[src/rtl/multdiv_pkg.sv]
// Shared types and constants for the multiply/divide controller.
// The latency constants are cycles from the start cycle to the result_rdy cycle.
package multdiv_pkg;

    localparam int WIDTH    = 32;
    localparam int ITERS    = 32;
    localparam int CNT_W    = $clog2(ITERS);
    localparam int MULT_LAT = 33;
    localparam int DIV_LAT  = 36;
    localparam int DIVZ_LAT = 1;

    typedef enum logic [2:0] {
        ST_IDLE   = 3'd0,
        ST_MULT   = 3'd1,
        ST_PREP_A = 3'd2,
        ST_PREP_B = 3'd3,
        ST_DIV    = 3'd4,
        ST_FIX    = 3'd5,
        ST_DONE   = 3'd6
    } state_t;

    // Conditional one's complement; paired with cin=inv it yields a conditional negate.
    function automatic logic [WIDTH-1:0] cond_inv(input logic [WIDTH-1:0] v, input logic inv);
        return inv ? ~v : v;
    endfunction

endpackage

[src/rtl/multdiv_ctrl_add32.sv]
// Single 32-bit adder shared by every multiply and divide step.
// Subtraction is performed by the caller as a + ~b with cin=1.
module add32 (
    input  logic [31:0] a,
    input  logic [31:0] b,
    input  logic        cin,
    output logic [31:0] sum,
    output logic        cout
);

    assign {cout, sum} = {1'b0, a} + {1'b0, b} + {32'b0, cin};

endmodule

[src/rtl/multdiv_ctrl.sv]
// Multi-cycle signed 32-bit multiply (radix-2 Booth) / divide (restoring) unit
// that time-shares one add32 instance across every arithmetic step.
module multdiv_ctrl
    import multdiv_pkg::*;
(
    input  logic             clock,
    input  logic             reset,
    input  logic             ctrl_mult,
    input  logic             ctrl_div,
    input  logic [WIDTH-1:0] operand_a,
    input  logic [WIDTH-1:0] operand_b,
    output logic [WIDTH-1:0] result,
    output logic             exception,
    output logic             result_rdy,
    output logic             busy
);

    localparam logic [CNT_W-1:0] LAST_ITER = CNT_W'(ITERS - 1);

    state_t state, state_next;
    logic [CNT_W-1:0] iter;

    // m_reg: multiplicand, or divisor magnitude. hi_reg: Booth high half, or
    // the divide remainder. lo_reg: multiplier/product low half, or quotient.
    logic [WIDTH-1:0] m_reg;
    logic [WIDTH-1:0] hi_reg;
    logic [WIDTH-1:0] lo_reg;
    logic             qm1_reg;
    logic             neg_reg;
    logic [WIDTH-1:0] result_reg;
    logic             exception_reg;

    logic             start;
    logic             start_divz;
    logic             last_iter;
    logic [1:0]       booth;

    logic [WIDTH-1:0] add_x;
    logic [WIDTH-1:0] add_y;
    logic             add_cin;
    logic [WIDTH-1:0] add_sum;
    logic             add_cout;
    logic             add_top;

    logic [WIDTH-1:0] mult_hi_next;
    logic [WIDTH-1:0] mult_lo_next;
    logic             div_accept;

    assign start      = ((state == ST_IDLE) || (state == ST_DONE)) && (ctrl_mult || ctrl_div);
    assign start_divz = !ctrl_mult && ctrl_div && (operand_b == '0);
    assign last_iter  = (iter == LAST_ITER);
    assign booth      = {lo_reg[0], qm1_reg};

    add32 u_add32 (
        .a    (add_x),
        .b    (add_y),
        .cin  (add_cin),
        .sum  (add_sum),
        .cout (add_cout)
    );

    // Operand mux for the shared adder, selected by state and Booth bits.
    always_comb begin
        add_x   = '0;
        add_y   = '0;
        add_cin = 1'b0;
        case (state)
            ST_MULT: begin
                add_x = hi_reg;
                if (booth == 2'b01) begin
                    add_y = m_reg;
                end else if (booth == 2'b10) begin
                    add_y   = ~m_reg;
                    add_cin = 1'b1;
                end
            end
            ST_PREP_A: begin
                add_y   = cond_inv(lo_reg, lo_reg[WIDTH-1]);
                add_cin = lo_reg[WIDTH-1];
            end
            ST_PREP_B: begin
                add_y   = cond_inv(m_reg, m_reg[WIDTH-1]);
                add_cin = m_reg[WIDTH-1];
            end
            ST_DIV: begin
                add_x   = {hi_reg[WIDTH-2:0], lo_reg[WIDTH-1]};
                add_y   = ~m_reg;
                add_cin = 1'b1;
            end
            ST_FIX: begin
                add_y   = cond_inv(lo_reg, neg_reg);
                add_cin = neg_reg;
            end
            default: ;
        endcase
    end

    // True 33rd sum bit of the sign-extended operands: shifting this in instead
    // of sum[31] keeps hi exact when +/-a overflows 32 bits (a = 0x80000000).
    assign add_top      = add_x[WIDTH-1] ^ add_y[WIDTH-1] ^ add_cout;
    assign mult_hi_next = {add_top, add_sum[WIDTH-1:1]};
    assign mult_lo_next = {add_sum[0], lo_reg[WIDTH-1:1]};

    // The shifted remainder's bit 32 is hi_reg[31]; if set, the trial always fits.
    assign div_accept   = add_cout | hi_reg[WIDTH-1];

    always_ff @(posedge clock or posedge reset) begin
        if (reset) begin
            state <= ST_IDLE;
            iter  <= '0;
        end else begin
            state <= state_next;
            if ((state == ST_MULT) || (state == ST_DIV)) begin
                iter <= iter + CNT_W'(1);
            end
        end
    end

    always_comb begin
        state_next = state;
        case (state)
            ST_IDLE, ST_DONE: begin
                if (start) begin
                    if (ctrl_mult)       state_next = ST_MULT;
                    else if (start_divz) state_next = ST_DONE;
                    else                 state_next = ST_PREP_A;
                end else if (state == ST_DONE) begin
                    state_next = ST_IDLE;
                end
            end
            ST_MULT:   if (last_iter) state_next = ST_DONE;
            ST_PREP_A: state_next = ST_PREP_B;
            ST_PREP_B: state_next = ST_DIV;
            ST_DIV:    if (last_iter) state_next = ST_FIX;
            ST_FIX:    state_next = ST_DONE;
            default:   state_next = ST_IDLE;
        endcase
    end

    always_comb begin
        busy       = !((state == ST_IDLE) || (state == ST_DONE));
        result_rdy = (state == ST_DONE);
    end

    always_ff @(posedge clock or posedge reset) begin
        if (reset) begin
            m_reg         <= '0;
            hi_reg        <= '0;
            lo_reg        <= '0;
            qm1_reg       <= 1'b0;
            neg_reg       <= 1'b0;
            result_reg    <= '0;
            exception_reg <= 1'b0;
        end else if (start) begin
            m_reg         <= ctrl_mult ? operand_a : operand_b;
            lo_reg        <= ctrl_mult ? operand_b : operand_a;
            hi_reg        <= '0;
            qm1_reg       <= 1'b0;
            neg_reg       <= operand_a[WIDTH-1] ^ operand_b[WIDTH-1];
            result_reg    <= '0;
            exception_reg <= start_divz;
        end else begin
            case (state)
                ST_MULT: begin
                    hi_reg  <= mult_hi_next;
                    lo_reg  <= mult_lo_next;
                    qm1_reg <= lo_reg[0];
                    if (last_iter) begin
                        result_reg    <= mult_lo_next;
                        exception_reg <= (mult_hi_next != {WIDTH{mult_lo_next[WIDTH-1]}});
                    end
                end
                ST_PREP_A: lo_reg <= add_sum;
                ST_PREP_B: m_reg  <= add_sum;
                ST_DIV: begin
                    if (div_accept) begin
                        hi_reg <= add_sum;
                        lo_reg <= {lo_reg[WIDTH-2:0], 1'b1};
                    end else begin
                        hi_reg <= {hi_reg[WIDTH-2:0], lo_reg[WIDTH-1]};
                        lo_reg <= {lo_reg[WIDTH-2:0], 1'b0};
                    end
                end
                ST_FIX: begin
                    result_reg    <= add_sum;
                    // Only 0x80000000 / -1 yields a positive quotient with bit 31 set.
                    exception_reg <= !neg_reg && lo_reg[WIDTH-1];
                end
                default: ;
            endcase
        end
    end

    assign result    = result_reg;
    assign exception = exception_reg;

endmodule

[config.mk]
export PLATFORM = asap7
export DESIGN_NAME = multdiv_ctrl
export DESIGN_NICKNAME = d
export VERILOG_FILES = /design/src/rtl/multdiv_pkg.sv /design/src/rtl/multdiv_ctrl_add32.sv /design/src/rtl/multdiv_ctrl.sv
export SDC_FILE = /design/constraint.sdc
export NUM_CORES = 1
export LEC_CHECK = 0
export BUFFER_PORTS_ARGS = -buffer_cell BUFx2_ASAP7_75t_R
export CAP_MARGIN = 20
export CORE_ASPECT_RATIO = 1.1
export CORE_UTILIZATION = 42
export CORNER = TC
export DETAILED_ROUTE_END_ITERATION = 12
export HOLD_SLACK_MARGIN = 8.0
export PLACE_DENSITY_LB_ADDON = 0.15
export SLEW_MARGIN = 20
export SYNTH_ARGS = -nofsm -noshare
export SYNTH_HDL_FRONTEND = slang
export SYNTH_HIERARCHICAL = 1
export SYNTH_MINIMUM_KEEP_SIZE = 0
export SYNTH_SLANG_ARGS = --single-unit
export TNS_END_PERCENT = 30
[constraint.sdc]
# times in ps, capacitances in fF
create_clock -name clock -period 865 [get_ports clock]
set_clock_uncertainty 5 [all_clocks]
set_input_delay 0 -clock clock [delete_from_list [all_inputs] [get_ports clock]]
set_output_delay 0 -clock clock [all_outputs]
set_load 1 [all_outputs]
==> results of run 1 <==
==> cells in the mapped netlist, drive strengths merged (34+ instances only) <==
library cell / number / area, µm²
AO21: 229 / 20.6
AND2: 154 / 13.5
DFFASRHQN: 139 / 52.7
INV: 122 / 5.41
BUF: 119 / 9.51
OA211: 81 / 9.45
AO221: 75 / 10.9
OR3: 75 / 6.59
NOR2: 72 / 6.36
OAI22: 65 / 9.48
AND3: 60 / 5.25
NAND2: 58 / 5.25
XOR2: 53 / 8.50
OAI21: 42 / 4.90
MAJ: 34 / 4.46
==> cells in the final DEF (no fill, tap or decap), types with 10 or more instances in the layout <==
master / count
AO221x1: 75
INVx1: 116
AO21x1: 192
BUFx2: 312
NOR2x1: 71
OA211x2: 81
AOI21x1: 10
OAI22x1: 65
BUFx16f: 18
AND3x1: 60
AND4x1: 10
DFFASRHQNx1: 139
OR4x1: 15
XNOR2x2: 15
AND2x2: 154
NAND2x1: 55
AO22x1: 29
BUFx3: 23
OR3x1: 73
XOR2x2: 53
OA21x2: 15
OAI21x1: 42
TIEHIx1: 139
AO21x2: 37
OR2x2: 21
MAJx2: 34
==> critical path, cell delays in order, from the launching register on <==
cell	delay [ps]
DFFASRHQNx1	98
INVx3	26
OR3x2	23
INVx1	12
AND3x1	21
AOI21x1	21
BUFx3	51
OAI22x1	21
AO221x1	52
XOR2x2	47
AND2x2	29
AND2x2	28
AO21x1	19
AO221x1	34
AO21x1	26
AO21x1	22
INVx1	17
NAND2x1	50
BUFx3	54
NAND2x1	14
OA211x2	37
AO21x1	25
OAI21x1	12
==> how the worst min path moves through the flow <==
| stage | cells past startpoint | from | slack, ps | end |
|---|---|---|---|---|
| after floorplan | 3 | operand_b[29] | 14 | m_reg[29] |
| after global placement | 2 | reset | 16 | result[5] |
| after detailed placement | 2 | reset | 16 | result[5] |
| after CTS | 6 | operand_b[9] | 8 | state[2] |
| after global routing | 7 | operand_b[31] | 11 | lo_reg[31] |
| final | 7 | operand_b[31] | 14 | lo_reg[31] |
==> per-stage QoR <==
stage	instance area, µm²	hold WS (ps)	cells	utilization (%)	worst slack (ps)
finish	225	13.8	2076	50.1	67.9
global route	225	11.4	2076	50.1	45.0
CTS	223	8.33	2070	49.8	75.4
detailed placement	201	16.3	1833	44.9	88.4
global placement	201	15.8	1833	44.9	96.7
floorplan	196	14.2	1660	-	154
==> area by class of cell <==
class / count / area (µm²) / area share (%)
Clock inverter: 7 / 0.642 / 0.285
Tie cell: 139 / 6.08 / 2.71
Tap cell: 164 / 4.78 / 2.13
Inverter: 122 / 5.47 / 2.43
Clock buffer: 24 / 6.44 / 2.87
Timing Repair Buffer: 340 / 26.2 / 11.7
Sequential cell: 139 / 52.7 / 23.4
Multi-Input combinational cell: 1141 / 122 / 54.5
==> metal layers <==
metal	part of all wire, %	GRT usage, %
M2	36	28.5
M3	50	26.0
M4	11	2.89
M5	2.5	2.84
M6	0	0
M7	0	0
==> timing repair <==
action	in CTS	in global routing
hold buffers	206	2
hold endpoints to repair	123	7
setup buffers	0	0
==> kinds of logic after synthesis <==
family                     share of synthesized area, %
DFF                                                27.7
other                                            0.0230
adders and majority gates                          2.56
and+or+nand+nor                                    22.8
xor gates and xnor gates                           5.83
buffers and inverters                              7.85
AOI/OAI and AO/OA                                  33.2
==> results.yml, run 1 <==
run_status:
  status: "completed"
detailed_routing:
  drtIter0Drc: 500
  drt-total-wl_um: 5660
  drc_errors: 0
  detail-route-antenna-nets: 0
  viasPerCell: 8.16
  drtPass1Iterations: 4
  routedLengthm2_um: 2060
  vias: 16900
  wl_m3_um: 2830
  wl_m4_um: 626
  wl_per_cell_um: 2.72
logic_synthesis:
  yosys.cell_types.count: 41
  netlist_area_um2: 190
  ys_warn_count: 33
  ys_seq_area_share_pct: 27.7
  postSynthCellCount: 1522
  syn_area_per_cell_um2: 0.125
  synth_ff_type: "DFFASRHQNx1"
  ys_ff_latch: 139
  async_flop_share_pct: 100
worst_setup_path:
  regToRegEndpoint: "hi_reg[10]"
  cp_data_required_time_ps: 914
  rrSetupSlack_ps: 68
  path_max_fanout: 20
  arrival_ps: 846
  cp-end-kind: "flop"
  cp-start-kind: "flop"
  critPathKind: "flop to flop"
  cp-endpoint: "hi_reg[10]"
  ff2ff_path_depth: 22
  cp-startpoint: "state[2]"
  r2r-start: "state[2]"
clocking:
  cts.sinks: 139
  htreeDepth: 4
  clk-insertion-delay-late_ps: 81
  cts-resized-gates: 0
  cts_made_buffers: 17
  cts_root_buffer: "BUFx8"
  clkTransAtPathRegs_ps: 14
  cts_buffer_depth: 2
  cts_tree: "done"
timing:
  drv_slew: 0
  fin_crit_ps: 797
  fmax_ghz: 1.25
  setup_tns_ps: 0
  slew_headroom_pct: 24.8
  setup_viol: 0
  grt_setup_unrepaired: "false"
  hold_violations: 0
  tightest_slew_ps: 241
  period_share_pct: 92.2
die:
  fp-row-count: 82
  dieArea_um2: 542
  io_pins: 103
  die_h_um: 24.3
  fp.dieW_um: 22.3
  core_um2: 448
  start_util_pct: 42.4
flow_run:
  maxCapViolations: 0
cells_and_area:
  fin_nets: 1970
  fillers: 2370
  diodes: 0
  syn_to_final_growth_pct: 18.2
  drive_gt1_share_pct: 41.5
grt:
  overflow: 0
  grt_pass1_vias: 15100
  globalRouteTotalUtil_pct: 12.4
  grt_start_max_net_pins: 94
  grt_pass1_wl_um: 8480
place:
  hpwl_um: 3820
  io_buffers: 102
  place.gp.congestion: 0.602
min_path:
  holdCritPathClass: "primary input to flop"
Power of run 1 is left out: the tool's default activity adds up to more than one toggle a clock period on the data nets, which glitch-free logic cannot reach.
==> run 2, diff against run 1 <==
==> constraint.sdc (replaced) <==
# times in ps, capacitances in fF
create_clock -name clock -period 900 [get_ports clock]
set_clock_uncertainty 5 [all_clocks]
set_input_delay 0 -clock clock [delete_from_list [all_inputs] [get_ports clock]]
set_output_delay 0 -clock clock [all_outputs]
set_load 1 [all_outputs]
==> results.yml, run 2 (synthesized netlist as in run 1, its figures left out) <==
worst_setup_path:
  slowest_delay_ps: 89
  cp-start-kind: "flop"
  path_buf_inv: 5
  cp_data_required_time_ps: 949
  cp-end-kind: "flop"
  cpMostUsedCell: "AO21x1"
  arrival_ps: 874
  worst_path_max_delay_cell: "DFFASRHQNx1"
  path_max_fanout: 38
  crit_family: "compound AO/OA/AOI/OAI gates"
  path_cells: "INVx2 > OR3x1 > OAI21x1 > BUFx3 > AO221x1 > FAx1 > INVx1 > MAJx2 > OA211x2 > OA21x2 > AO221x1 > AO21x1 > AO21x1 > INVx1 > NAND2x1 > BUFx3 > OA211x2 > AO21x1 > OAI21x1"
  critPathKind: "flop to flop"
detailed_routing:
  drtPass1Iterations: 4
  detail-route-antenna-nets: 0
  drc_errors: 0
  vias: 16900
  viasPerCell: 8.17
  drt-total-wl_um: 5660
  wl_per_cell_um: 2.73
  drtIter0Drc: 453
cells_and_area:
  fin_util_pct: 49.9
  diodes: 0
  fillers: 2457
  seqCellArea_um2: 52.7
  syn_to_final_growth_pct: 17.6
  drive_gt1_share_pct: 41.5
  final_cell_mix: "315 x BUFx2, 192 x AO21x1, 154 x AND2x2"
  final_common_cell: "BUFx2"
  multiInputGateArea_um2: 122
  fin_nets: 1968
clocking:
  htreeDepth: 4
  cts_root_buffer: "BUFx8"
  cts_buffer_depth: 2
  clk-insertion-delay-late_ps: 83
  cts.sinks: 139
  cts_made_buffers: 17
  cts_setup_buffers: 0
  cts_tree: "done"
  clkTransAtPathRegs_ps: 14
timing:
  tightest_slew_ps: 220
  hold_violations: 0
  drv_slew: 0
  setup_tns_ps: 0
  grt_setup_unrepaired: "false"
  setup_viol: 0
  fin_crit_ps: 826
  fmax_ghz: 1.21
  slew_headroom_pct: 31.4
  period_share_pct: 91.7
die:
  start_util_pct: 42.4
  die_h_um: 24.3
  fp-row-count: 82
  core_um2: 448
  fp.dieW_um: 22.3
  io_pins: 103
  dieArea_um2: 542
place:
  place.gp.congestion: 0.604
  hpwl_um: 3840
  io_buffers: 102
min_path:
  holdCritPathClass: "primary input to flop"
grt:
  grt_pass1_vias: 14800
  grt_pass1_wl_um: 8450
  grt_start_max_net_pins: 95
  overflow: 0
  globalRouteTotalUtil_pct: 12.5
run_status:
  status: "completed"
flow_run:
  maxCapViolations: 0
-- run 2: layout make-up --
cell class,count,area share (%)
tie,139,2.72
timing repair buffer,338,11.4
tap,164,2.14
clock inverter,10,0.378
multi-input combinational,1141,54.8
inverter,122,2.45
clock buffer,21,2.55
sequential,139,23.6
-- run 2: what timing repair did --
action | in CTS | in global routing
hold endpoints to repair | 130 | 5
gates resized for setup | 0 | 0
setup endpoints to repair | 0 | 0
hold buffers | 209 | 1
-- run 2: final timing paths --
kind	startpoint	to	slack, ps	cells past startpoint
max reg2reg	state[0]	hi_reg[18]	74	19
min reg2reg	result[16]	result[16]	65	2
max	state[0]	hi_reg[18]	74	19
min	operand_b[8]	exception	13	6
min in group asynchronous	reset	result[5]	23	8
max in group asynchronous	reset	result[22]	765	10
-- run 2: worst min-delay path, delay by kind of cell --
family	cells	cell delay, ps
and+or+nand+nor	2	45
AOI/OAI and AO/OA	2	35
buffers and inverters	2	32
-- run 2: metal layers --
metal / wire length [µm] / part of all wire [%] / track usage, %
M3: 2800 / 49 / 25.7
M5: 107 / 1.9 / 2.38
M7: 6 / 0.11 / 0.115
M4: 601 / 11 / 2.92
M2: 2150 / 38 / 29.4
M6: 0 / 0 / 0.0114
-- run 2: metrics by stage --
| stage | cells | hold slack, ps | setup WS, ps | instance area (µm²) |
|---|---|---|---|---|
| 2_1_floorplan | 1660 | 14.2 | 189 | 196 |
| 3_3_place_gp | 1831 | 16.0 | 114 | 201 |
| 3_5_place_dp | 1831 | 16.2 | 101 | 201 |
| 4_1_cts | 2071 | 8.65 | 90.0 | 223 |
| 5_1_grt | 2074 | 11.3 | 59.9 | 223 |
| 6_report | 2074 | 13.2 | 74.3 | 223 |
Power of run 2 is left out for the same reason.
